File: config.mk
export PLATFORM = asap7
export DESIGN_NAME = inst_fetch_buffer_flat
export DESIGN_NICKNAME = d
export VERILOG_FILES = /design/src/rtl/inst_fetch_buffer_pkg.sv /design/src/rtl/inst_fetch_buffer_if.sv /design/src/rtl/inst_fetch_buffer.sv /design/src/flat_wrapper.sv
export SDC_FILE = /design/constraint.sdc
export NUM_CORES = 1
export LEC_CHECK = 0
export BUFFER_PORTS_ARGS = -buffer_cell BUFx2_ASAP7_75t_R
export CAP_MARGIN = 20
export CORE_UTILIZATION = 30
export CORNER = TC
export DETAILED_ROUTE_END_ITERATION = 8
export PLACE_DENSITY = 0.44
export SLEW_MARGIN = 20
export SYNTH_ARGS = -nofsm -noshare
export SYNTH_HDL_FRONTEND = slang
export SYNTH_SLANG_ARGS = --single-unit
File: constraint.sdc
# times in ps, capacitances in fF
create_clock -name aclk -period 1250 [get_ports aclk]
set_input_delay 125 -clock aclk [delete_from_list [all_inputs] [get_ports aclk]]
set_output_delay 125 -clock aclk [all_outputs]
set_load 2 [all_outputs]
File: src/rtl/inst_fetch_buffer_pkg.sv
// inst_fetch_buffer_pkg: shared constants and the packed bundle entry layout for the fetch buffer.
package inst_fetch_buffer_pkg;
  localparam int FB_DEPTH = 8;
  localparam int EXC_W = 7;
  localparam logic [31:0] INST_NOP = 32'h0340_0000;
  typedef struct packed {
    logic [31:0]      pc0;
    logic [31:0]      inst0;
    logic [31:0]      inst1;
    logic [31:0]      pc_next;
    logic             pc_taken;
    logic [31:0]      badv;
    logic [1:0]       excp_flag;
    logic [EXC_W-1:0] exception;
    logic [1:0]       priv_flag;
    logic [1:0]       branch_flag;
  } fb_entry_t;
  localparam int FB_W = $bits(fb_entry_t);
  localparam fb_entry_t FB_DEFAULT = '{inst0: INST_NOP, inst1: INST_NOP, default: '0};
endpackage

File: src/rtl/inst_fetch_buffer_if.sv
// inst_fetch_buffer_if: IF-side write bus and ID-side read bus of the fetch buffer.
interface inst_fetch_buffer_if;
  import inst_fetch_buffer_pkg::*;
  logic             if_valid;
  logic             if_allowin;
  logic [1:0]       if_valid_mask;
  logic [31:0]      if_pc0;
  logic [31:0]      if_inst0;
  logic [31:0]      if_inst1;
  logic [31:0]      if_pc_next;
  logic             if_pc_taken;
  logic [31:0]      if_badv;
  logic [1:0]       if_excp_flag;
  logic [EXC_W-1:0] if_exception;
  logic [1:0]       if_priv_flag;
  logic [1:0]       if_branch_flag;
  logic             id_allowin;
  logic             id_readygo;
  logic [31:0]      fifo_id_pc0;
  logic [31:0]      fifo_id_pc1;
  logic [31:0]      fifo_id_inst0;
  logic [31:0]      fifo_id_inst1;
  logic [31:0]      fifo_id_pc_next;
  logic             fifo_id_pc_taken;
  logic [31:0]      fifo_id_badv;
  logic [1:0]       fifo_id_excp_flag;
  logic [EXC_W-1:0] fifo_id_exception;
  logic [1:0]       fifo_id_priv_flag;
  logic [1:0]       fifo_id_branch_flag;
  modport master (
    output if_valid, if_valid_mask, if_pc0, if_inst0, if_inst1, if_pc_next, if_pc_taken,
           if_badv, if_excp_flag, if_exception, if_priv_flag, if_branch_flag, id_allowin,
    input  if_allowin, id_readygo, fifo_id_pc0, fifo_id_pc1, fifo_id_inst0, fifo_id_inst1,
           fifo_id_pc_next, fifo_id_pc_taken, fifo_id_badv, fifo_id_excp_flag,
           fifo_id_exception, fifo_id_priv_flag, fifo_id_branch_flag
  );
  modport slave (
    input  if_valid, if_valid_mask, if_pc0, if_inst0, if_inst1, if_pc_next, if_pc_taken,
           if_badv, if_excp_flag, if_exception, if_priv_flag, if_branch_flag, id_allowin,
    output if_allowin, id_readygo, fifo_id_pc0, fifo_id_pc1, fifo_id_inst0, fifo_id_inst1,
           fifo_id_pc_next, fifo_id_pc_taken, fifo_id_badv, fifo_id_excp_flag,
           fifo_id_exception, fifo_id_priv_flag, fifo_id_branch_flag
  );
endinterface

File: src/rtl/inst_fetch_buffer.sv
// inst_fetch_buffer: bundle-granular FIFO decoupling IF from ID; cleared by flush or reset.
module inst_fetch_buffer
  import inst_fetch_buffer_pkg::*;
#(
  parameter int DEPTH = FB_DEPTH,
  parameter int PTR_W = $clog2(DEPTH)
) (
  input logic aclk,
  input logic aresetn,
  input logic flush,
  inst_fetch_buffer_if.slave bus
);
  logic [FB_W-1:0]  r_mem [DEPTH];
  logic [PTR_W-1:0] r_wptr, r_rptr;
  logic [PTR_W:0]   r_count;
  logic             w_empty, w_full, w_enq, w_deq;
  fb_entry_t        w_wdata, w_head;
  assign w_empty = r_count == '0;
  assign w_full  = r_count == (PTR_W+1)'(DEPTH);
  assign w_enq   = bus.if_valid && !w_full && !flush && |bus.if_valid_mask;
  assign w_deq   = !w_empty && bus.id_allowin && !flush;
  // Invalid slots are stored as NOPs with their per-slot flags cleared.
  always_comb begin
    w_wdata             = '0;
    w_wdata.pc0         = bus.if_pc0;
    w_wdata.inst0       = bus.if_valid_mask[0] ? bus.if_inst0 : INST_NOP;
    w_wdata.inst1       = bus.if_valid_mask[1] ? bus.if_inst1 : INST_NOP;
    w_wdata.pc_next     = bus.if_pc_next;
    w_wdata.pc_taken    = bus.if_pc_taken;
    w_wdata.badv        = bus.if_badv;
    w_wdata.excp_flag   = bus.if_excp_flag & bus.if_valid_mask;
    w_wdata.exception   = bus.if_exception;
    w_wdata.priv_flag   = bus.if_priv_flag & bus.if_valid_mask;
    w_wdata.branch_flag = bus.if_branch_flag & bus.if_valid_mask;
  end
  always_ff @(posedge aclk) begin
    if (!aresetn || flush) begin
      r_wptr  <= '0;
      r_rptr  <= '0;
      r_count <= '0;
    end else begin
      if (w_enq) r_wptr <= r_wptr + 1'b1;
      if (w_deq) r_rptr <= r_rptr + 1'b1;
      r_count <= r_count + (PTR_W+1)'(w_enq) - (PTR_W+1)'(w_deq);
    end
  end
  always_ff @(posedge aclk) begin
    if (aresetn && w_enq) r_mem[r_wptr] <= w_wdata;
  end
  assign w_head                  = w_empty ? FB_DEFAULT : fb_entry_t'(r_mem[r_rptr]);
  assign bus.if_allowin          = !w_full;
  assign bus.id_readygo          = !w_empty;
  assign bus.fifo_id_pc0         = w_head.pc0;
  assign bus.fifo_id_pc1         = w_empty ? 32'h0 : w_head.pc0 + 32'd4;
  assign bus.fifo_id_inst0       = w_head.inst0;
  assign bus.fifo_id_inst1       = w_head.inst1;
  assign bus.fifo_id_pc_next     = w_head.pc_next;
  assign bus.fifo_id_pc_taken    = w_head.pc_taken;
  assign bus.fifo_id_badv        = w_head.badv;
  assign bus.fifo_id_excp_flag   = w_head.excp_flag;
  assign bus.fifo_id_exception   = w_head.exception;
  assign bus.fifo_id_priv_flag   = w_head.priv_flag;
  assign bus.fifo_id_branch_flag = w_head.branch_flag;
endmodule

File: src/flat_wrapper.sv
// flat-port wrapper written by rule: the top's interface ports become plain ports
module inst_fetch_buffer_flat import inst_fetch_buffer_pkg::*;
#(
  parameter int DEPTH = FB_DEPTH,
  parameter int PTR_W = $clog2(DEPTH)
)
  (aclk, aresetn, flush, bus_if_valid, bus_if_valid_mask, bus_if_pc0, bus_if_inst0, bus_if_inst1, bus_if_pc_next, bus_if_pc_taken, bus_if_badv, bus_if_excp_flag, bus_if_exception, bus_if_priv_flag, bus_if_branch_flag, bus_id_allowin, bus_if_allowin, bus_id_readygo, bus_fifo_id_pc0, bus_fifo_id_pc1, bus_fifo_id_inst0, bus_fifo_id_inst1, bus_fifo_id_pc_next, bus_fifo_id_pc_taken, bus_fifo_id_badv, bus_fifo_id_excp_flag, bus_fifo_id_exception, bus_fifo_id_priv_flag, bus_fifo_id_branch_flag);
  inst_fetch_buffer_if bus_i ();
  input logic aclk;
  input logic aresetn;
  input logic flush;
  input wire logic [$bits(bus_i.if_valid)-1:0] bus_if_valid;
  input wire logic [$bits(bus_i.if_valid_mask)-1:0] bus_if_valid_mask;
  input wire logic [$bits(bus_i.if_pc0)-1:0] bus_if_pc0;
  input wire logic [$bits(bus_i.if_inst0)-1:0] bus_if_inst0;
  input wire logic [$bits(bus_i.if_inst1)-1:0] bus_if_inst1;
  input wire logic [$bits(bus_i.if_pc_next)-1:0] bus_if_pc_next;
  input wire logic [$bits(bus_i.if_pc_taken)-1:0] bus_if_pc_taken;
  input wire logic [$bits(bus_i.if_badv)-1:0] bus_if_badv;
  input wire logic [$bits(bus_i.if_excp_flag)-1:0] bus_if_excp_flag;
  input wire logic [$bits(bus_i.if_exception)-1:0] bus_if_exception;
  input wire logic [$bits(bus_i.if_priv_flag)-1:0] bus_if_priv_flag;
  input wire logic [$bits(bus_i.if_branch_flag)-1:0] bus_if_branch_flag;
  input wire logic [$bits(bus_i.id_allowin)-1:0] bus_id_allowin;
  output wire logic [$bits(bus_i.if_allowin)-1:0] bus_if_allowin;
  output wire logic [$bits(bus_i.id_readygo)-1:0] bus_id_readygo;
  output wire logic [$bits(bus_i.fifo_id_pc0)-1:0] bus_fifo_id_pc0;
  output wire logic [$bits(bus_i.fifo_id_pc1)-1:0] bus_fifo_id_pc1;
  output wire logic [$bits(bus_i.fifo_id_inst0)-1:0] bus_fifo_id_inst0;
  output wire logic [$bits(bus_i.fifo_id_inst1)-1:0] bus_fifo_id_inst1;
  output wire logic [$bits(bus_i.fifo_id_pc_next)-1:0] bus_fifo_id_pc_next;
  output wire logic [$bits(bus_i.fifo_id_pc_taken)-1:0] bus_fifo_id_pc_taken;
  output wire logic [$bits(bus_i.fifo_id_badv)-1:0] bus_fifo_id_badv;
  output wire logic [$bits(bus_i.fifo_id_excp_flag)-1:0] bus_fifo_id_excp_flag;
  output wire logic [$bits(bus_i.fifo_id_exception)-1:0] bus_fifo_id_exception;
  output wire logic [$bits(bus_i.fifo_id_priv_flag)-1:0] bus_fifo_id_priv_flag;
  output wire logic [$bits(bus_i.fifo_id_branch_flag)-1:0] bus_fifo_id_branch_flag;
  assign bus_i.if_valid = bus_if_valid;
  assign bus_i.if_valid_mask = bus_if_valid_mask;
  assign bus_i.if_pc0 = bus_if_pc0;
  assign bus_i.if_inst0 = bus_if_inst0;
  assign bus_i.if_inst1 = bus_if_inst1;
  assign bus_i.if_pc_next = bus_if_pc_next;
  assign bus_i.if_pc_taken = bus_if_pc_taken;
  assign bus_i.if_badv = bus_if_badv;
  assign bus_i.if_excp_flag = bus_if_excp_flag;
  assign bus_i.if_exception = bus_if_exception;
  assign bus_i.if_priv_flag = bus_if_priv_flag;
  assign bus_i.if_branch_flag = bus_if_branch_flag;
  assign bus_i.id_allowin = bus_id_allowin;
  assign bus_if_allowin = bus_i.if_allowin;
  assign bus_id_readygo = bus_i.id_readygo;
  assign bus_fifo_id_pc0 = bus_i.fifo_id_pc0;
  assign bus_fifo_id_pc1 = bus_i.fifo_id_pc1;
  assign bus_fifo_id_inst0 = bus_i.fifo_id_inst0;
  assign bus_fifo_id_inst1 = bus_i.fifo_id_inst1;
  assign bus_fifo_id_pc_next = bus_i.fifo_id_pc_next;
  assign bus_fifo_id_pc_taken = bus_i.fifo_id_pc_taken;
  assign bus_fifo_id_badv = bus_i.fifo_id_badv;
  assign bus_fifo_id_excp_flag = bus_i.fifo_id_excp_flag;
  assign bus_fifo_id_exception = bus_i.fifo_id_exception;
  assign bus_fifo_id_priv_flag = bus_i.fifo_id_priv_flag;
  assign bus_fifo_id_branch_flag = bus_i.fifo_id_branch_flag;
  inst_fetch_buffer #(.DEPTH(DEPTH), .PTR_W(PTR_W)) u_core (.aclk(aclk), .aresetn(aresetn), .flush(flush), .bus(bus_i));
endmodule
File: asap7_excerpts/config.mk
# Excerpt of asap7/config.mk
# A value set with ?= is a default, which the design's own settings replace.
export DONT_USE_CELLS          = *x1p*_ASAP7* *xp*_ASAP7*
export DONT_USE_CELLS          += SDF* ICG*
export IO_PLACER_H             ?= M4
export IO_PLACER_V             ?= M5
export MIN_ROUTING_LAYER       ?= M2
export MIN_CLK_ROUTING_LAYER   ?= M4
export MAX_ROUTING_LAYER       ?= M7
File: asap7_excerpts/tech.lef
# Excerpt of asap7/lef/asap7_tech_1x_201209.lef
LAYER M2
  TYPE ROUTING ;
  DIRECTION HORIZONTAL ;
  WIDTH 0.018 ;
  PITCH 0.045 0.036 ;
END M2
LAYER M3
  TYPE ROUTING ;
  DIRECTION VERTICAL ;
  PITCH 0.036 ;
  WIDTH 0.018 ;
END M3
LAYER M4
  TYPE ROUTING ;
  DIRECTION HORIZONTAL ;
  PITCH 0.048 ;
  WIDTH 0.024 ;
END M4
LAYER M5
  TYPE ROUTING ;
  DIRECTION VERTICAL ;
  PITCH 0.048 ;
  WIDTH 0.024 ;
END M5
LAYER M6
  TYPE ROUTING ;
  DIRECTION HORIZONTAL ;
  PITCH 0.064 ;
  WIDTH 0.032 ;
END M6
LAYER M7
  TYPE ROUTING ;
  DIRECTION VERTICAL ;
  PITCH 0.064 ;
  WIDTH 0.032 ;
  TYPE ROUTING ;
  DIRECTION VERTICAL ;
END M7
# Excerpt of asap7/lef/asap7sc7p5t_28_R_1x_220121a.lef
SITE asap7sc7p5t
  CLASS CORE ;
  SIZE 0.054 BY 0.270 ;
END asap7sc7p5t
File: asap7_excerpts/setRC.tcl
# Excerpt of asap7/setRC.tcl
# kohm/um and fF/um, for estimates until the routed wires are extracted.
set_layer_rc -layer M2 -resistance 4.62311E-02 -capacitance 1.84542E-01
set_layer_rc -layer M3 -resistance 3.63251E-02 -capacitance 1.53955E-01
set_layer_rc -layer M4 -resistance 2.03083E-02 -capacitance 1.89434E-01
set_layer_rc -layer M5 -resistance 1.93005E-02 -capacitance 1.71593E-01
set_layer_rc -layer M6 -resistance 1.18619E-02 -capacitance 1.76146E-01
set_layer_rc -layer M7 -resistance 1.25311E-02 -capacitance 1.47030E-01
set_wire_rc -signal -resistance 3.23151E-02 -capacitance 1.73323E-01
set_wire_rc -clock -resistance 5.13971E-02 -capacitance 1.44549E-01
File: asap7_excerpts/cells.lib
/* An excerpt, not the whole library; the values are those that the flow read. Cells: for some kinds
   of gate, the type with the most total area after synthesis (run 1). Some cells of the worst setup
   path after synthesis (run 1) are included. Delay tables are given for some arcs of that path, cut
   to the rows and columns near its slews and loads. Where several tables fit an arc's edges, the
   slowest sets its delay; tables that set no delay on this path are left out. Units and nominal
   conditions, the same in each file, are given once. Everything else is left out. */
/* asap7/lib/NLDM/asap7sc7p5t_AO_RVT_TT_nldm_211120.lib.gz */
library (asap7sc7p5t_AO_RVT_TT_nldm_211120) {
  delay_model : table_lookup;
  capacitive_load_unit (1,ff);
  leakage_power_unit : "1pW";
  time_unit : "1ps";
  voltage_unit : "1V";
  nom_temperature : 25;
  nom_voltage : 0.7;
  operating_conditions (PVT_0P7V_25C) {
    process : 1;
    temperature : 25;
    voltage : 0.7;
  }
  cell (AO21x1_ASAP7_75t_R) {
    area : 0.08748;
    leakage_power () {
      value : 121.333;
    }
    pin (Y) {
      direction : output;
      function : "(A1 * A2) + (B)";
    }
    pin (A1) {
      direction : input;
      capacitance : 0.556025;
    }
    pin (A2) {
      direction : input;
      capacitance : 0.57002;
    }
    pin (B) {
      direction : input;
      capacitance : 0.570737;
    }
  }
}
/* asap7/lib/NLDM/asap7sc7p5t_INVBUF_RVT_TT_nldm_220122.lib.gz */
library (asap7sc7p5t_INVBUF_RVT_TT_nldm_211120) {
  lu_table_template (delay_template_7x7_x1) {
    variable_1 : input_net_transition;
    variable_2 : total_output_net_capacitance;
  }
  cell (BUFx2_ASAP7_75t_R) {
    area : 0.0729;
    pin (Y) {
      direction : output;
      function : "A";
      timing () {
        related_pin : "A";
        timing_sense : positive_unate;
        timing_type : combinational;
        cell_fall (delay_template_7x7_x1) {
          index_1 ("10, 20, 40");
          index_2 ("1.44, 2.88, 5.76");
          values ( \
            "20.1543, 23.2247, 28.4881", \
            "23.8343, 26.8191, 32.0155", \
            "30.2713, 33.4216, 38.7057" \
          );
        }
      }
    }
    pin (A) {
      direction : input;
      capacitance : 0.534279;
    }
  }
  cell (BUFx3_ASAP7_75t_R) {
    area : 0.08748;
    pin (Y) {
      direction : output;
      function : "A";
      timing () {
        related_pin : "A";
        timing_sense : positive_unate;
        timing_type : combinational;
        cell_fall (delay_template_7x7_x1) {
          index_1 ("10, 20, 40");
          index_2 ("1.44, 2.88, 5.76, 11.52");
          values ( \
            "18.3329, 20.5664, 24.3236, 30.9962", \
            "22.0225, 24.2364, 27.9728, 34.4761", \
            "28.2286, 30.5576, 34.4179, 41.1153" \
          );
        }
      }
    }
    pin (A) {
      direction : input;
      capacitance : 0.62959;
    }
  }
  cell (BUFx6f_ASAP7_75t_R) {
    area : 0.1458;
    pin (Y) {
      direction : output;
      function : "A";
      timing () {
        related_pin : "A";
        timing_sense : positive_unate;
        timing_type : combinational;
        cell_fall (delay_template_7x7_x1) {
          index_1 ("20, 40, 80");
          index_2 ("5.76, 11.52, 23.04");
          values ( \
            "23.4789, 27.2467, 33.9522", \
            "29.6023, 33.501, 40.2615", \
            "38.1133, 42.1747, 49.1103" \
          );
        }
      }
    }
    pin (A) {
      direction : input;
      capacitance : 1.20287;
    }
  }
}
/* asap7/lib/NLDM/asap7sc7p5t_OA_RVT_TT_nldm_211120.lib.gz */
library (asap7sc7p5t_OA_RVT_TT_nldm_211120) {
  lu_table_template (delay_template_7x7_x1) {
    variable_1 : input_net_transition;
    variable_2 : total_output_net_capacitance;
  }
  cell (OA211x2_ASAP7_75t_R) {
    area : 0.11664;
    pin (Y) {
      direction : output;
      function : "(A1 * B * C) + (A2 * B * C)";
      timing () {
        related_pin : "A2";
        timing_sense : positive_unate;
        timing_type : combinational;
        cell_fall (delay_template_7x7_x1) {
          index_1 ("20, 40");
          index_2 ("1.44, 2.88, 5.76");
          values ( \
            "35.7935, 39.7477, 46.1009", \
            "42.454, 46.3592, 52.7151" \
          );
        }
      }
      timing () {
        related_pin : "B";
        timing_sense : positive_unate;
        timing_type : combinational;
        when : "(A1 * A2 * C)";
        cell_fall (delay_template_7x7_x1) {
          index_1 ("5, 10");
          index_2 ("1.44, 2.88");
          values ( \
            "35.09, 39.0991", \
            "36.8354, 40.8781" \
          );
        }
      }
    }
    pin (A1) {
      direction : input;
      capacitance : 0.488092;
    }
    pin (A2) {
      direction : input;
      capacitance : 0.516908;
    }
    pin (B) {
      direction : input;
      capacitance : 0.393812;
    }
    pin (C) {
      direction : input;
      capacitance : 0.404454;
    }
  }
}
/* asap7/lib/NLDM/asap7sc7p5t_SEQ_RVT_TT_nldm_220123.lib */
library (asap7sc7p5t_SEQ_RVT_TT_nldm_220123) {
  lu_table_template (delay_template_7x7) {
    variable_1 : input_net_transition;
    variable_2 : total_output_net_capacitance;
  }
  cell (DFFHQNx1_ASAP7_75t_R) {
    area : 0.2916;
    leakage_power () {
      value : 229.737;
    }
    pin (QN) {
      direction : output;
      function : "IQN";
      timing () {
        related_pin : "CLK";
        timing_sense : non_unate;
        timing_type : rising_edge;
        cell_fall (delay_template_7x7) {
          index_1 ("5, 10, 20");
          index_2 ("5.76, 11.52, 23.04");
          values ( \
            "71.3712, 92.0028, 130.155", \
            "73.1098, 93.7363, 131.906", \
            "76.3841, 97.0178, 135.181" \
          );
        }
      }
    }
    pin (CLK) {
      direction : input;
      capacitance : 0.474736;
    }
    pin (D) {
      direction : input;
      capacitance : 0.558822;
    }
    ff (IQN,IQNN) {
      clocked_on : "CLK";
      next_state : "!D";
    }
  }
}
/* asap7/lib/NLDM/asap7sc7p5t_SIMPLE_RVT_TT_nldm_211120.lib.gz */
library (asap7sc7p5t_SIMPLE_RVT_TT_nldm_211120) {
  lu_table_template (delay_template_7x7_x1) {
    variable_1 : input_net_transition;
    variable_2 : total_output_net_capacitance;
  }
  cell (NOR2x1_ASAP7_75t_R) {
    area : 0.08748;
    leakage_power () {
      value : 82.0628;
    }
    pin (Y) {
      direction : output;
      function : "(!A * !B)";
    }
    pin (A) {
      direction : input;
      capacitance : 1.00136;
    }
    pin (B) {
      direction : input;
      capacitance : 1.01718;
    }
  }
  cell (OR3x1_ASAP7_75t_R) {
    area : 0.08748;
    pin (Y) {
      direction : output;
      function : "(A) + (B) + (C)";
      timing () {
        related_pin : "C";
        timing_sense : positive_unate;
        timing_type : combinational;
        cell_fall (delay_template_7x7_x1) {
          index_1 ("10, 20");
          index_2 ("0.72, 1.44");
          values ( \
            "29.074, 32.6708", \
            "31.1625, 34.7543" \
          );
        }
      }
    }
    pin (A) {
      direction : input;
      capacitance : 0.591509;
    }
    pin (B) {
      direction : input;
      capacitance : 0.553062;
    }
    pin (C) {
      direction : input;
      capacitance : 0.553348;
    }
  }
}
* Word level (Yosys, flattened, before mapping) *
Memory sizes are Yosys's and may differ from the RTL's. A register that Yosys moved wholly into a read port is not among the register bits.
Cells that the tools add are included.

word-level totals
  register bits after elaboration = 10
  memory bits (writable) = 1,392
  input port bits = 181
  output and inout port bits = 208
  word-level logic and storage cells = 34
  memories kept = 1

memory list
  name          words  bits a word  rd ports  clocked after Yosys merged registers in  wr ports  RTL line                 source
  u_core.r_mem  8      174          1         1                                        1         inst_fetch_buffer.sv:13  logic [FB_W-1:0] r_mem [DEPTH];

operators by class
  add/subtract/negate cells = 5
  equality and inequality tests = 1
  mux-type cells = 8
  bitwise operators = 3
  reductions and logical operators = 13

operators with widths
  kind                                            count
  2-to-1 mux 174 bit                              1
  2-to-1 mux 32 bit                               3
  adder 32 x 3 -> 32 bit (second input constant)  1
  adder 3 x 1 -> 3 bit (second input constant)    2
  AND 2 bit                                       3
  logical AND 1 bit                               6
  2-to-1 mux 3 bit                                2
  adder 4 x 1 -> 4 bit                            1
  equality test 4 bit (second input constant)     1
  zero test 1 bit                                 4
  zero test 4 bit                                 1
  subtractor 4 x 1 -> 4 bit                       1
  2-to-1 mux 1 bit                                2
  OR reduction 2 bit                              1
  logical OR 1 bit                                1

* Longest topological paths before layout *
Gate-level depths: netlist (run 1).

  word-level depth = 8
  mapped depth = 12
  mapped depth without buffers = 10

* Worst setup path after synthesis (run 1) *
Ideal clock, no wire load.

  path type = reg2out
  from = register with a tool-made name
  to = output port bus_fifo_id_pc1[0]
  arrival time = 398.5 ps
  data required time = 1,125.0 ps
  setup slack = 726.5 ps
  stages on the path, launching flop included = 12
  path buffers = 8
  cells stage by stage = DFFHQNx1 BUFx6f BUFx3 BUFx3 BUFx4f BUFx3 BUFx2 BUFx2 OA211x2 OR3x1 OA211x2 BUFx2

RTL lines
  what       RTL line            source
  to (decl)  flat_wrapper.sv:28  output wire logic [$bits(bus_i.fifo_id_pc1)-1:0] bus_fifo_id_pc1;

* The excerpt's cells in the synthesized netlist (run 1) *
instances and area
  library cell      count  area (sq um)
  DFFHQNx1          1,405  409.698
  AO21x1            1,712  149.766
  NOR2x1            901    78.819
  OA211x2           635    74.066
  BUFx2             568    41.407
  OR3x1             164    14.347
  BUFx3             39     3.412
  BUFx6f            8      1.166
  other types (33)  2,154  168.180
  all cells         7,586  940.862

* Slew, load and delay along the worst setup path after synthesis (run 1) *
Ideal clock, no wire load.

start of the path
  path type = reg2out
  launch clock arrival = 0.0 ps

arcs
  library cell  arc      edges       input slew (ps)  load capacitance (fF)  cell delay (ps)
  DFFHQNx1      CLK->QN  rise->fall  0.0              6.01                   70.5
  BUFx6f        A->Y     fall->fall  54.6             7.00                   33.6
  BUFx3         A->Y     fall->fall  14.3             5.36                   25.4
  BUFx3         A->Y     fall->fall  16.6             6.60                   27.7
  BUFx4f        A->Y     fall->fall  19.4             6.97                   26.8
  BUFx3         A->Y     fall->fall  16.4             5.39                   26.2
  BUFx2         A->Y     fall->fall  16.7             5.34                   30.1
  BUFx2         A->Y     fall->fall  22.4             5.17                   31.7
  OA211x2       A2->Y    fall->fall  21.9             0.55                   34.0
  OR3x1         C->Y     fall->fall  12.5             0.39                   27.9
  OA211x2       B->Y     fall->fall  9.9              2.53                   39.9
  BUFx2         A->Y     fall->fall  19.4             2.00                   24.8

at the end point
  arrival time = 398.5 ps
  data required time = 1,125.0 ps
  setup slack = 726.5 ps

==> out/summary.json, run 1 <==
{
  "postPlaceCellArea": {"value": 951.4, "unit": "µm²"},
  "fmaxAchievable": {"value": 1123, "unit": "MHz"},
  "cp_slowest_stage_delay": {"value": 116, "unit": "ps"},
  "drt_wl_total": {"value": 25810, "unit": "µm"},
  "min_path_type": {"value": "in -> reg"},
  "run_status": {"value": "finished, final reports clean"},
  "routed-via-count": {"value": 64400},
  "detail_route.first_pass.iterations": {"value": 4},
  "worstHoldPathCells": {"value": 3},
  "worst_r2r_path_depth": {"value": 10},
  "worst_ep_required_time": {"value": 1125, "unit": "ps"},
  "finalNetCount": {"value": 7716},
  "m4RoutedLength": {"value": 1593, "unit": "µm"},
  "grt_setup_unrepaired": {"value": "no"},
  "worstHoldEndpoint": {"value": "u_core.r_count[1]"},
  "worstSkewPairLatency": {"value": 110, "unit": "ps"},
  "ys_seq_area_share": {"value": 43.54, "unit": "%"},
  "synth_largest_area_cell": {"value": "DFFHQNx1"},
  "clock_tree.buffer_depth": {"value": 3},
  "nFillCells": {"value": 14410},
  "worst_setup_path_end_kind": {"value": "output port"},
  "fp-row-count": {"value": 207},
  "power_density": {"value": 3080, "unit": "nW/µm²"},
  "postLayoutCellArea": {"value": 1002, "unit": "µm²"},
  "total_number_of_yosys_warnings": {"value": 1},
  "dieHeight": {"value": 58.00, "unit": "µm"},
  "drc_errors": {"value": 0},
  "post_drt_via_cell_ratio": {"value": 7.830},
  "cts-buffers-inserted": {"value": 84},
  "count_of_clock_tree_sinks": {"value": 1405},
  "m3WireLength": {"value": 12040, "unit": "µm"},
  "clockRootBuffer": {"value": "BUFx16f"},
  "most-common-layout-cells": {"value": "AO21x1 (1,712), DFFHQNx1 (1,402), NOR2x1 (901)"},
  "detail_route.wirelength.m2": {"value": 11560, "unit": "µm"},
  "worstReg2RegEnd": {"value": "u_core.r_mem[2][48]"},
  "post_cts.repair.setup_buffers": {"value": 0},
  "fraction_of_registers_with_async_set_or_reset_after_synthesis": {"value": 0, "unit": "%"},
  "fin_crit_sh": {"value": 71.23, "unit": "%"},
  "ys_seq_elements": {"value": 1405},
  "worstSetupStartpointType": {"value": "register"},
  "synthesis.instances": {"value": 7586},
  "num_antenna_cells": {"value": 0},
  "finalSetupTns": {"value": 0, "unit": "ps"},
  "placement.io_buffers": {"value": 388},
  "die_w": {"value": 58.00, "unit": "µm"},
  "synth_top_cell_area_share": {"value": 43.54, "unit": "%"},
  "max-cap-violations": {"value": 0},
  "crit_fanout": {"value": 122},
  "io_pins": {"value": 389},
  "fp.dieArea": {"value": 3364, "unit": "µm²"},
  "synth.distinct_cells": {"value": 41},
  "setup-violations-final": {"value": 0},
  "syn2layout_area_growth": {"value": 6.527, "unit": "%"},
  "drt.antenna.violating_nets": {"value": 0},
  "final-hold-violation-count": {"value": 0},
  "pins_over_slew_limit": {"value": 0},
  "dominantRegCellSynth": {"value": "DFFHQNx1"},
  "worst-slew-pin-transition": {"value": 240.6, "unit": "ps"},
  "cts-htree-levels": {"value": 3},
  "post-dp-hpwl": {"value": 14460, "unit": "µm"},
  "timing.clock.skew": {"value": 15.76, "unit": "ps"},
  "worst_flop_to_flop_path_startpoint": {"value": "u_core.r_count[1]"},
  "gp_congestion": {"value": 0.5386},
  "rrSetupSlack": {"value": 679, "unit": "ps"},
  "initial_utilization": {"value": 30.09, "unit": "%"},
  "cts.hold.buffers_added": {"value": 0},
  "routed_wire_length_per_instance": {"value": 3.138, "unit": "µm"},
  "mappedNetlistNets": {"value": 7768},
  "cts.reportedPaths.clkPinSlew": {"value": 17, "unit": "ps"},
  "grt_use_total": {"value": 8.925, "unit": "%"},
  "critical_path.top_delay_family": {"value": "buffers and inverters"},
  "grt_remaining_overflow": {"value": 0},
  "grt_pass1_wl": {"value": 36760, "unit": "µm"},
  "drt-initial-drc-count": {"value": 1410},
  "critPathKind": {"value": "reg -> out"},
  "mean_area_per_synthesized_cell": {"value": 0.1240, "unit": "µm²"},
  "grt_pass1_vias": {"value": 57970},
  "cp_cell_sequence": {"value": "BUFx10 -> BUFx3 -> BUFx3 -> NAND2x1 -> OA211x2 -> OR3x1 -> OA211x2 -> BUFx2"},
  "post_route_cells_drive_above_1_share": {"value": 28.41, "unit": "%"},
  "timing.slew.headroom": {"value": 24.80, "unit": "%"},
  "arrival": {"value": 765, "unit": "ps"},
  "p_leak": {"value": 1048, "unit": "nW"},
  "fin_worst_hold_slack": {"value": 42.02, "unit": "ps"},
  "grt_max_degree": {"value": 143},
  "post_cts_resize_count": {"value": 0},
  "ys_top_cells_by_area": {"value": "DFFHQNx1 (44%), AO21x1 (16%), NOR2x1 (8.4%)"},
  "crit_path_top_delay_cell": {"value": "DFFHQNx3"},
  "final_common_cell": {"value": "AO21x1"},
  "cts_tree": {"value": "built"},
  "core_region_area": {"value": 3127, "unit": "µm²"},
  "vdd_ir_drop_max": {"value": 1.698, "unit": "mV"},
  "startpoint_of_the_most_critical_hold_path": {"value": "flush"},
  "timing.critical_path.buf_inv": {"value": 4},
  "cell_area_synth": {"value": 940.9, "unit": "µm²"},
  "finalCriticalPeriod": {"value": 890.3, "unit": "ps"}
}
## final cells by class
class | count | area (µm²) | area share [%]
Multi-Input combinational cell | 4917 | 455.4 | 45.44
Sequential cell | 1405 | 409.8 | 40.89
Clock buffer | 135 | 44.85 | 4.475
Timing Repair Buffer | 491 | 43.65 | 4.355
Inverter | 635 | 28.02 | 2.796
Tap cell | 623 | 18.17 | 1.813
Clock inverter | 19 | 2.377 | 0.2371
## power by group
| group | leakage [nW] | switching [mW] | internal [mW] |
|---|---|---|---|
| clock | 73.9 | 0.509 | 0.802 |
| sequential | 306 | 0.0404 | 1.44 |
| combinational | 668 | 0.124 | 0.167 |
## cell families after synthesis
family	share of synthesized area, %
flops	43.54
xor+xnor	0.4277
simple gates	22.65
fa+ha+maj	0.02169
buf+inv	8.050
compound gates	25.30
## per-stage QoR
step / setup WS (ps) / power, mW / utilization [%] / instances
2_1_floorplan: 726.5 / 1.765 / - / 7586
3_3_place_gp: 485.5 / 1.818 / 30.39 / 8058
3_5_place_dp: 486.0 / 1.820 / 30.43 / 8061
4_1_cts: 344.1 / 3.110 / 31.94 / 8215
5_1_grt: 318.6 / 3.163 / 32.06 / 8225
6_report: 359.7 / 3.087 / 32.06 / 8225
## metal layers
metal,vias up,GRT usage [%],share of wire [%]
M6,0,0,0
M5,0,1.434,2.4
M2,36620,22.18,45
M1,24840,-,-
M3,2524,17.89,47
M7,-,0,0
M4,421,1.886,6.2
## sequential cells by signal, summed over array words and instances (netlist names), named ones only
| signal | flops |
|---|---|
| u_core.r_count | 4 |
| u_core.r_mem | 1392 |
| u_core.r_rptr | 3 |
| u_core.r_wptr | 3 |
## Yosys cell counts (24+ instances only)
cell type / count
NAND2x1: 519
AOI22x1: 26
AND2x2: 757
INVx1: 633
AO21x1: 1712
NOR2x1: 901
OAI21x1: 25
BUFx3: 39
AND3x1: 28
OR3x1: 164
OR2x2: 24
DFFHQNx1: 1405
BUFx2: 568
OA211x2: 635
OA21x2: 57
## worst reg2reg max path, stage by stage, from the launching register on
cell      delay [ps]
DFFHQNx1          63
AND3x1            29
NAND2x1           26
NAND2x1           24
INVx1             21
AND3x1            40
AND3x1            87
BUFx6f            57
BUFx6f            88
NOR2x1            95
AO21x1            28
## worst max-delay path by stage
stage                         from               endpoint  slack [ps]  cells past startpoint
after global routing      register  bus_fifo_id_inst1[15]         319                      8
after floorplan           register     bus_fifo_id_pc1[0]         726                     11
after global placement    register  bus_fifo_id_inst1[15]         486                      8
final                     register  bus_fifo_id_inst1[16]         360                      8
after CTS                 register  bus_fifo_id_inst1[16]         344                      8
after detailed placement  register  bus_fifo_id_inst1[16]         486                      8
Note: power is estimated with default switching activity, not from simulation.
==> run 2: changes to the inputs <==
--- a/config.mk
+++ b/config.mk
@@ -10,7 +10,7 @@
 export CORE_UTILIZATION = 30
 export CORNER = TC
 export DETAILED_ROUTE_END_ITERATION = 8
-export PLACE_DENSITY = 0.44
+export PLACE_DENSITY = 0.46
 export SLEW_MARGIN = 20
 export SYNTH_ARGS = -nofsm -noshare
 export SYNTH_HDL_FRONTEND = slang
==> constraint.sdc (replaced) <==
# times in ps, capacitances in fF
create_clock -name aclk -period 714 [get_ports aclk]
set_input_delay 71.4 -clock aclk [delete_from_list [all_inputs] [get_ports aclk]]
set_output_delay 71.4 -clock aclk [all_outputs]
set_load 2 [all_outputs]
==> out/summary.json, run 2 (synthesis results as in run 1) <==
{
  "worst_ep_required_time": {"value": 643, "unit": "ps", "change": "-482 ps"},
  "m3WireLength": {"value": 12470, "unit": "µm", "change": "+3.6%"},
  "p_leak": {"value": 1096, "unit": "nW", "change": "+4.5%"},
  "grt_pass1_vias": {"value": 58810, "change": "+1.5%"},
  "worst_r2r_path_depth": {"value": 11, "change": "+1"},
  "largest_register_ff_count": {"value": 1392, "change": "unchanged"},
  "count_of_clock_tree_sinks": {"value": 1405, "change": "unchanged"},
  "setup-violations-final": {"value": 0, "change": "unchanged"},
  "cts-buffers-inserted": {"value": 83, "change": "-1.2%"},
  "drt_wl_total": {"value": 26380, "unit": "µm", "change": "+2.2%"},
  "num_antenna_cells": {"value": 0, "change": "unchanged"},
  "worstHoldPathCells": {"value": 3, "change": "unchanged"},
  "clock_tree.buffer_depth": {"value": 3, "change": "unchanged"},
  "gp_congestion": {"value": 0.5446, "change": "+1.1%"},
  "worst_flop_to_flop_path_startpoint": {"value": "u_core.r_count[1]"},
  "grt_remaining_overflow": {"value": 0, "change": "unchanged"},
  "arrival": {"value": 617, "unit": "ps", "change": "-148 ps"},
  "min_path_type": {"value": "in -> reg"},
  "grt_setup_unrepaired": {"value": "no"},
  "startpoint_of_the_most_critical_hold_path": {"value": "bus_if_pc0[30]"},
  "final-hold-violation-count": {"value": 0, "change": "unchanged"},
  "timing.slew.headroom": {"value": 21.34, "unit": "%", "change": "-3.5 points"},
  "most-common-layout-cells": {"value": "AO21x1 (1,712), DFFHQNx1 (1,402), NOR2x1 (901)"},
  "fin_util": {"value": 33.09, "unit": "%", "change": "+1.0 points"},
  "vdd_ir_drop_max": {"value": 2.602, "unit": "mV", "change": "+53%"},
  "fp-row-count": {"value": 207, "change": "unchanged"},
  "largest_registers": {"value": "u_core.r_mem x1392, u_core.r_count x4"},
  "worstSkewPairLatency": {"value": 109, "unit": "ps", "change": "about the same"},
  "cp_slowest_stage_delay": {"value": 110, "unit": "ps", "change": "-6 ps"},
  "pins_over_slew_limit": {"value": 0, "change": "unchanged"},
  "crit_path_top_delay_cell": {"value": "DFFHQNx3"},
  "drt.antenna.violating_nets": {"value": 0, "change": "unchanged"},
  "fin_crit_sh": {"value": 96.41, "unit": "%"},
  "drc_errors": {"value": 0, "change": "unchanged"},
  "final_common_cell": {"value": "AO21x1"},
  "crit_fanout": {"value": 79, "change": "-35%"},
  "worst-slew-pin-transition": {"value": 251.7, "unit": "ps", "change": "+11.07 ps"},
  "critPathKind": {"value": "reg -> out"},
  "worstSetupStartpointType": {"value": "register"},
  "rrSetupSlack": {"value": 197, "unit": "ps", "change": "-482 ps"},
  "worst_setup_path_end_kind": {"value": "output port"},
  "grt_max_degree": {"value": 128, "change": "-10%"},
  "drt-initial-drc-count": {"value": 1470, "change": "+4.3%"},
  "post_route_cells_drive_above_1_share": {"value": 31.83, "unit": "%", "change": "+3.4 points"},
  "dieHeight": {"value": 58.00, "unit": "µm", "change": "unchanged"},
  "critPathMostFrequentCell": {"value": "OA211x2"},
  "run_status": {"value": "finished, final reports clean"},
  "cts_tree": {"value": "built"},
  "routed_wire_length_per_instance": {"value": 3.065, "unit": "µm", "change": "-2.3%"},
  "power_density": {"value": 5246, "unit": "nW/µm²", "change": "+70%"},
  "grt_pass1_wl": {"value": 37470, "unit": "µm", "change": "+1.9%"},
  "route.top_layer_used": {"value": "M5"},
  "max_flop_register": {"value": "u_core.r_mem"},
  "die_w": {"value": 58.00, "unit": "µm", "change": "unchanged"},
  "m4RoutedLength": {"value": 1567, "unit": "µm", "change": "-1.6%"},
  "finalCriticalPeriod": {"value": 688.4, "unit": "ps"},
  "initial_utilization": {"value": 30.09, "unit": "%", "change": "unchanged"},
  "core_region_area": {"value": 3127, "unit": "µm²", "change": "unchanged"},
  "cts.reportedPaths.clkPinSlew": {"value": 17, "unit": "ps", "change": "about the same"},
  "fmaxAchievable": {"value": 1453, "unit": "MHz"},
  "post-dp-hpwl": {"value": 15470, "unit": "µm", "change": "+7.0%"},
  "worstHoldEndpoint": {"value": "u_core.r_mem[2][172]"},
  "detail_route.first_pass.iterations": {"value": 4, "change": "unchanged"},
  "clockRootBuffer": {"value": "BUFx16f"},
  "detail_route.wirelength.m2": {"value": 11850, "unit": "µm", "change": "+2.6%"},
  "routed-via-count": {"value": 66600, "change": "+3.4%"},
  "io_pins": {"value": 389, "change": "unchanged"},
  "grt_use_total": {"value": 9.076, "unit": "%", "change": "+0.15 points"},
  "placement.io_buffers": {"value": 388, "change": "unchanged"},
  "cp_cell_sequence": {"value": "BUFx6f -> BUFx10 -> BUFx24 -> OA211x2 -> OR3x1 -> OA211x2 -> BUFx2"},
  "timing.clock.skew": {"value": 13.54, "unit": "ps", "change": "-2.220 ps"},
  "finalNetCount": {"value": 8100, "change": "+5.0%"},
  "fp.dieArea": {"value": 3364, "unit": "µm²", "change": "unchanged"},
  "syn2layout_area_growth": {"value": 9.977, "unit": "%"},
  "cts-htree-levels": {"value": 3, "change": "unchanged"},
  "finalSetupTns": {"value": 0, "unit": "ps", "change": "unchanged"},
  "post_drt_via_cell_ratio": {"value": 7.739, "change": "-1.2%"},
  "max-cap-violations": {"value": 0, "change": "unchanged"},
  "worstReg2RegEnd": {"value": "u_core.r_count[2]"}
}
## run 2: changes by cell type in the layout (fill, tap and decap cells not counted), sizes merged
cell and delta:
CKINVDC +3, INV +2, BUF +375
## run 2: worst max path at each step
stage          startpoint                        to  slack (ps)  cells past startpoint
2_1_floorplan    register        bus_fifo_id_pc1[0]         244                     11
6_report         register    bus_fifo_id_pc_next[0]          26                      7
5_1_grt          register  bus_fifo_id_priv_flag[0]          10                      8
3_3_place_gp     register       bus_fifo_id_pc1[19]         121                      8
4_1_cts          register       bus_fifo_id_pc1[19]          10                      9
3_5_place_dp     register       bus_fifo_id_pc1[19]         120                      8
## run 2: layout make-up
type | instances | area (µm²)
clock inverter | 24 | 3.762
sequential | 1405 | 409.8
multi-input combinational | 4917 | 455.5
inverter | 635 | 28.10
tap | 623 | 18.17
timing repair buffer | 876 | 75.99
clock buffer | 125 | 43.46
fill | 14620 | 2092
## run 2: critical path: cells and delay by family, from the launching register on
kind                   cells  cell delay, ps
buffers and inverters      4             171
flip-flops                 1             110
AO/OA/AOI/OAI              2             106
AND/OR/NAND/NOR            1              31
## run 2: metal layers
metal / GRT usage (%) / up-vias
M1: - / 25600
M2: 22.73 / 37790
M3: 18.49 / 2769
M4: 1.663 / 435
M5: 1.138 / 0
M6: 0 / 0
M7: 0 / -
## run 2: stage by stage
step                      setup WS, ps  power [mW]  area [µm²]  cells  hold slack [ps]
after floorplan                  244.1       3.090       940.9   7586            63.64
after global placement           120.9       3.189       956.7   8115            64.84
after detailed placement         119.8       3.190       957.7   8120            64.75
after CTS                        9.915       5.464        1028   8588          0.04925
after global routing             10.29       5.558        1035   8605            10.74
final                            25.62       5.428        1035   8605            21.47
## run 2: what timing repair did
action / in CTS / in global routing
hold endpoints to repair: 1069 / 0
resized for setup: 7 / 0
pin swaps: 0 / 0
hold buffers: 316 / 0
setup buffers: 3 / 1
endpoints found under the setup margin: 10 / 15
## run 2: where the power goes
group | switching (mW) | internal, mW
logic | 0.233 | 0.314
registers | 0.0709 | 2.53
clock network | 0.904 | 1.38
total | 1.21 | 4.22
==> run 3: changes to the inputs <==
--- a/config.mk
+++ b/config.mk
@@ -10,7 +10,7 @@
 export CORE_UTILIZATION = 30
 export CORNER = TC
 export DETAILED_ROUTE_END_ITERATION = 8
-export PLACE_DENSITY = 0.46
+export PLACE_DENSITY = 0.44
 export SLEW_MARGIN = 20
 export SYNTH_ARGS = -nofsm -noshare
 export SYNTH_HDL_FRONTEND = slang
==> constraint.sdc (replaced) <==
# times in ps, capacitances in fF
create_clock -name aclk -period 880 [get_ports aclk]
set_input_delay 88 -clock aclk [delete_from_list [all_inputs] [get_ports aclk]]
set_output_delay 88 -clock aclk [all_outputs]
set_load 2 [all_outputs]
==> out/summary.json, run 3 (synthesis results as in run 1) <==
{
  "drt-initial-drc-count": {"value": 1332, "change": "-9.4%"},
  "grt_remaining_overflow": {"value": 0, "change": "unchanged"},
  "core_region_area": {"value": 3127, "unit": "µm²", "change": "unchanged"},
  "drc_errors": {"value": 0, "change": "unchanged"},
  "drt.antenna.violating_nets": {"value": 0, "change": "unchanged"},
  "worst_ep_required_time": {"value": 792, "unit": "ps", "change": "+149 ps"},
  "clock_power_share": {"value": 42.4, "unit": "%", "change": "+0.4 points"},
  "fin_crit_sh": {"value": 89.19, "unit": "%"},
  "max_flop_register": {"value": "u_core.r_mem"},
  "finalCriticalPeriod": {"value": 784.9, "unit": "ps"},
  "detail_route.wirelength.m2": {"value": 11580, "unit": "µm", "change": "-2.3%"},
  "timing.slew.headroom": {"value": 16.09, "unit": "%", "change": "-5.2 points"},
  "run_status": {"value": "finished, final reports clean"},
  "most-common-layout-cells": {"value": "AO21x1 (1,712), DFFHQNx1 (1,402), NOR2x1 (901)"},
  "post_cts_resize_count": {"value": 0, "change": "-7"},
  "post_route_cells_drive_above_1_share": {"value": 29.74, "unit": "%", "change": "-2.1 points"},
  "p_sw": {"value": 964.8, "unit": "µW", "change": "-20%"},
  "initial_utilization": {"value": 30.09, "unit": "%", "change": "unchanged"},
  "grt_pass1_wl": {"value": 36590, "unit": "µm", "change": "-2.4%"},
  "fin_worst_hold_slack": {"value": 24.77, "unit": "ps", "change": "+3.307 ps"},
  "worst_flop_to_flop_path_startpoint": {"value": "u_core.r_count[1]"},
  "grt_setup_unrepaired": {"value": "no"},
  "rrSetupSlack": {"value": 377, "unit": "ps", "change": "+180 ps"},
  "min_path_type": {"value": "in -> reg"},
  "finalSetupTns": {"value": 0, "unit": "ps", "change": "unchanged"},
  "clock_tree.buffer_depth": {"value": 3, "change": "unchanged"},
  "post_drt_via_cell_ratio": {"value": 7.763, "change": "+0.31%"},
  "cts-buffers-inserted": {"value": 84, "change": "+1.2%"},
  "postPlaceCellArea": {"value": 955.2, "unit": "µm²", "change": "-0.26%"},
  "syn2layout_area_growth": {"value": 7.850, "unit": "%"},
  "dieHeight": {"value": 58.00, "unit": "µm", "change": "unchanged"},
  "power.total": {"value": 4.395, "unit": "mW", "change": "-19%"},
  "final-hold-violation-count": {"value": 0, "change": "unchanged"},
  "dp.cells": {"value": 8092, "change": "-0.34%"},
  "grt_max_degree": {"value": 127, "change": "-0.78%"},
  "timing.clock.skew": {"value": 15.53, "unit": "ps", "change": "+1.992 ps"},
  "crit_fanout": {"value": 117, "change": "+48%"},
  "intPower": {"value": 3.429, "unit": "mW", "change": "-19%"},
  "count_of_clock_tree_sinks": {"value": 1405, "change": "unchanged"},
  "post_cts.repair.setup_buffers": {"value": 0, "change": "-3"},
  "grt_pass1_vias": {"value": 57950, "change": "-1.5%"},
  "max-cap-violations": {"value": 0, "change": "unchanged"},
  "worst-slew-pin-transition": {"value": 268.5, "unit": "ps", "change": "+16.78 ps"},
  "drt_wl_total": {"value": 25590, "unit": "µm", "change": "-3.0%"},
  "arrival": {"value": 697, "unit": "ps", "change": "+80 ps"},
  "postLayoutCellArea": {"value": 1015, "unit": "µm²", "change": "-1.9%"},
  "critPathKind": {"value": "reg -> out"},
  "final_cell_count_no_fill": {"value": 8368, "change": "-2.8%"},
  "routed_wire_length_per_instance": {"value": 3.058, "unit": "µm", "change": "-0.23%"},
  "grt_use_total": {"value": 8.835, "unit": "%", "change": "-0.24 points"},
  "fmaxAchievable": {"value": 1274, "unit": "MHz"},
  "p_sw_share": {"value": 21.95, "unit": "%", "change": "-0.31 points"},
  "finalNetCount": {"value": 7860, "change": "-3.0%"},
  "cts_tree": {"value": "built"},
  "routed-via-count": {"value": 64960, "change": "-2.5%"},
  "vdd_ir_drop_max": {"value": 2.257, "unit": "mV", "change": "-13%"},
  "cts.reportedPaths.clkPinSlew": {"value": 16, "unit": "ps", "change": "about the same"},
  "cts-htree-levels": {"value": 3, "change": "unchanged"},
  "worstSkewPairLatency": {"value": 109, "unit": "ps", "change": "about the same"},
  "power_density": {"value": 4331, "unit": "nW/µm²", "change": "-17%"},
  "fp-row-count": {"value": 207, "change": "unchanged"},
  "post-place-ws": {"value": 241.5, "unit": "ps", "change": "+121.7 ps"},
  "setup-violations-final": {"value": 0, "change": "unchanged"},
  "p_seq_share": {"value": 48.0, "unit": "%", "change": "about the same"},
  "detail_route.first_pass.iterations": {"value": 4, "change": "unchanged"},
  "placement.io_buffers": {"value": 388, "change": "unchanged"},
  "layout_setup_ws": {"value": 95.11, "unit": "ps", "change": "+69.50 ps"},
  "worstSetupStartpointType": {"value": "register"},
  "clockRootBuffer": {"value": "BUFx16f"},
  "largest_register_ff_count": {"value": 1392, "change": "unchanged"},
  "largest_registers": {"value": "u_core.r_mem x1392, u_core.r_count x4"},
  "die_w": {"value": 58.00, "unit": "µm", "change": "unchanged"},
  "p_leak": {"value": 1067, "unit": "nW", "change": "-2.6%"},
  "m3WireLength": {"value": 12000, "unit": "µm", "change": "-3.8%"},
  "final_common_cell": {"value": "AO21x1"},
  "worst_setup_path_end_kind": {"value": "output port"},
  "m4RoutedLength": {"value": 1534, "unit": "µm", "change": "-2.1%"},
  "pins_over_slew_limit": {"value": 0, "change": "unchanged"},
  "io_pins": {"value": 389, "change": "unchanged"},
  "gp_congestion": {"value": 0.5367, "change": "-1.5%"},
  "num_antenna_cells": {"value": 0, "change": "unchanged"},
  "fin_util": {"value": 32.45, "unit": "%", "change": "-0.64 points"},
  "portion_of_total_power_attributed_to_combinational_logic": {"value": 9.7, "unit": "%", "change": "-0.4 points"},
  "post-dp-hpwl": {"value": 14750, "unit": "µm", "change": "-4.6%"},
  "startpoint_of_the_most_critical_hold_path": {"value": "bus_if_exception[4]"},
  "fp.dieArea": {"value": 3364, "unit": "µm²", "change": "unchanged"}
}
-- run 3: cell count changes in the layout (fill, tap and decap cells not counted), sizes merged --
cell	before	now
BUF	1001	768
CKINVDC	5	4
INV	654	651
-- run 3: worst max-delay path, cell delays in order, from the launching register on --
cell and delay [ps]:
DFFHQNx3 107, BUFx10 56, BUFx6f 67, AND2x2 30, AO21x1 23, OAI21x1 12, OA211x2 46, AND4x1 47
AND3x1 37, AND3x1 33, OA21x2 24, BUFx2 21
-- run 3: final cells by class --
class / instances / area [µm²]
fill: 14360 / 2112
multi-input combinational: 4917 / 455.4
sequential: 1405 / 409.8
timing repair buffer: 635 / 55.71
clock buffer: 133 / 44.45
inverter: 635 / 28.02
tap: 623 / 18.17
clock inverter: 20 / 3.164
-- run 3: path summary, 6_finish.rpt --
kind / end / cells past startpoint
worst max-delay path: bus_fifo_id_pc1[29] / 11
worst min-delay path: u_core.r_mem[4][8] / 2
worst max register to register: u_core.r_mem[1][78] / 7
worst min register to register: register / 2
-- run 3: power groups by stage --
stage	clock [mW]	combinational [mW]	sequential (mW)
2_1_floorplan	0	0.340	2.17
3_3_place_gp	0	0.413	2.17
3_5_place_dp	0	0.415	2.17
4_1_cts	1.89	0.428	2.11
5_1_grt	1.95	0.449	2.11
6_report	1.86	0.425	2.11
-- run 3: routing by layer --
layer	global-route usage, %	vias to the layer above	share of wire [%]
M7	0	-	0
M6	0	0	0
M5	1.163	0	1.9
M4	1.713	399	6.0
M3	17.68	2530	47
M2	22.36	36910	45
M1	-	25130	-
-- run 3: timing repair --
action | in CTS | in global routing
endpoints found under the hold margin | 587 | 0
hold buffers | 113 | 0
setup endpoints to repair | 0 | 0
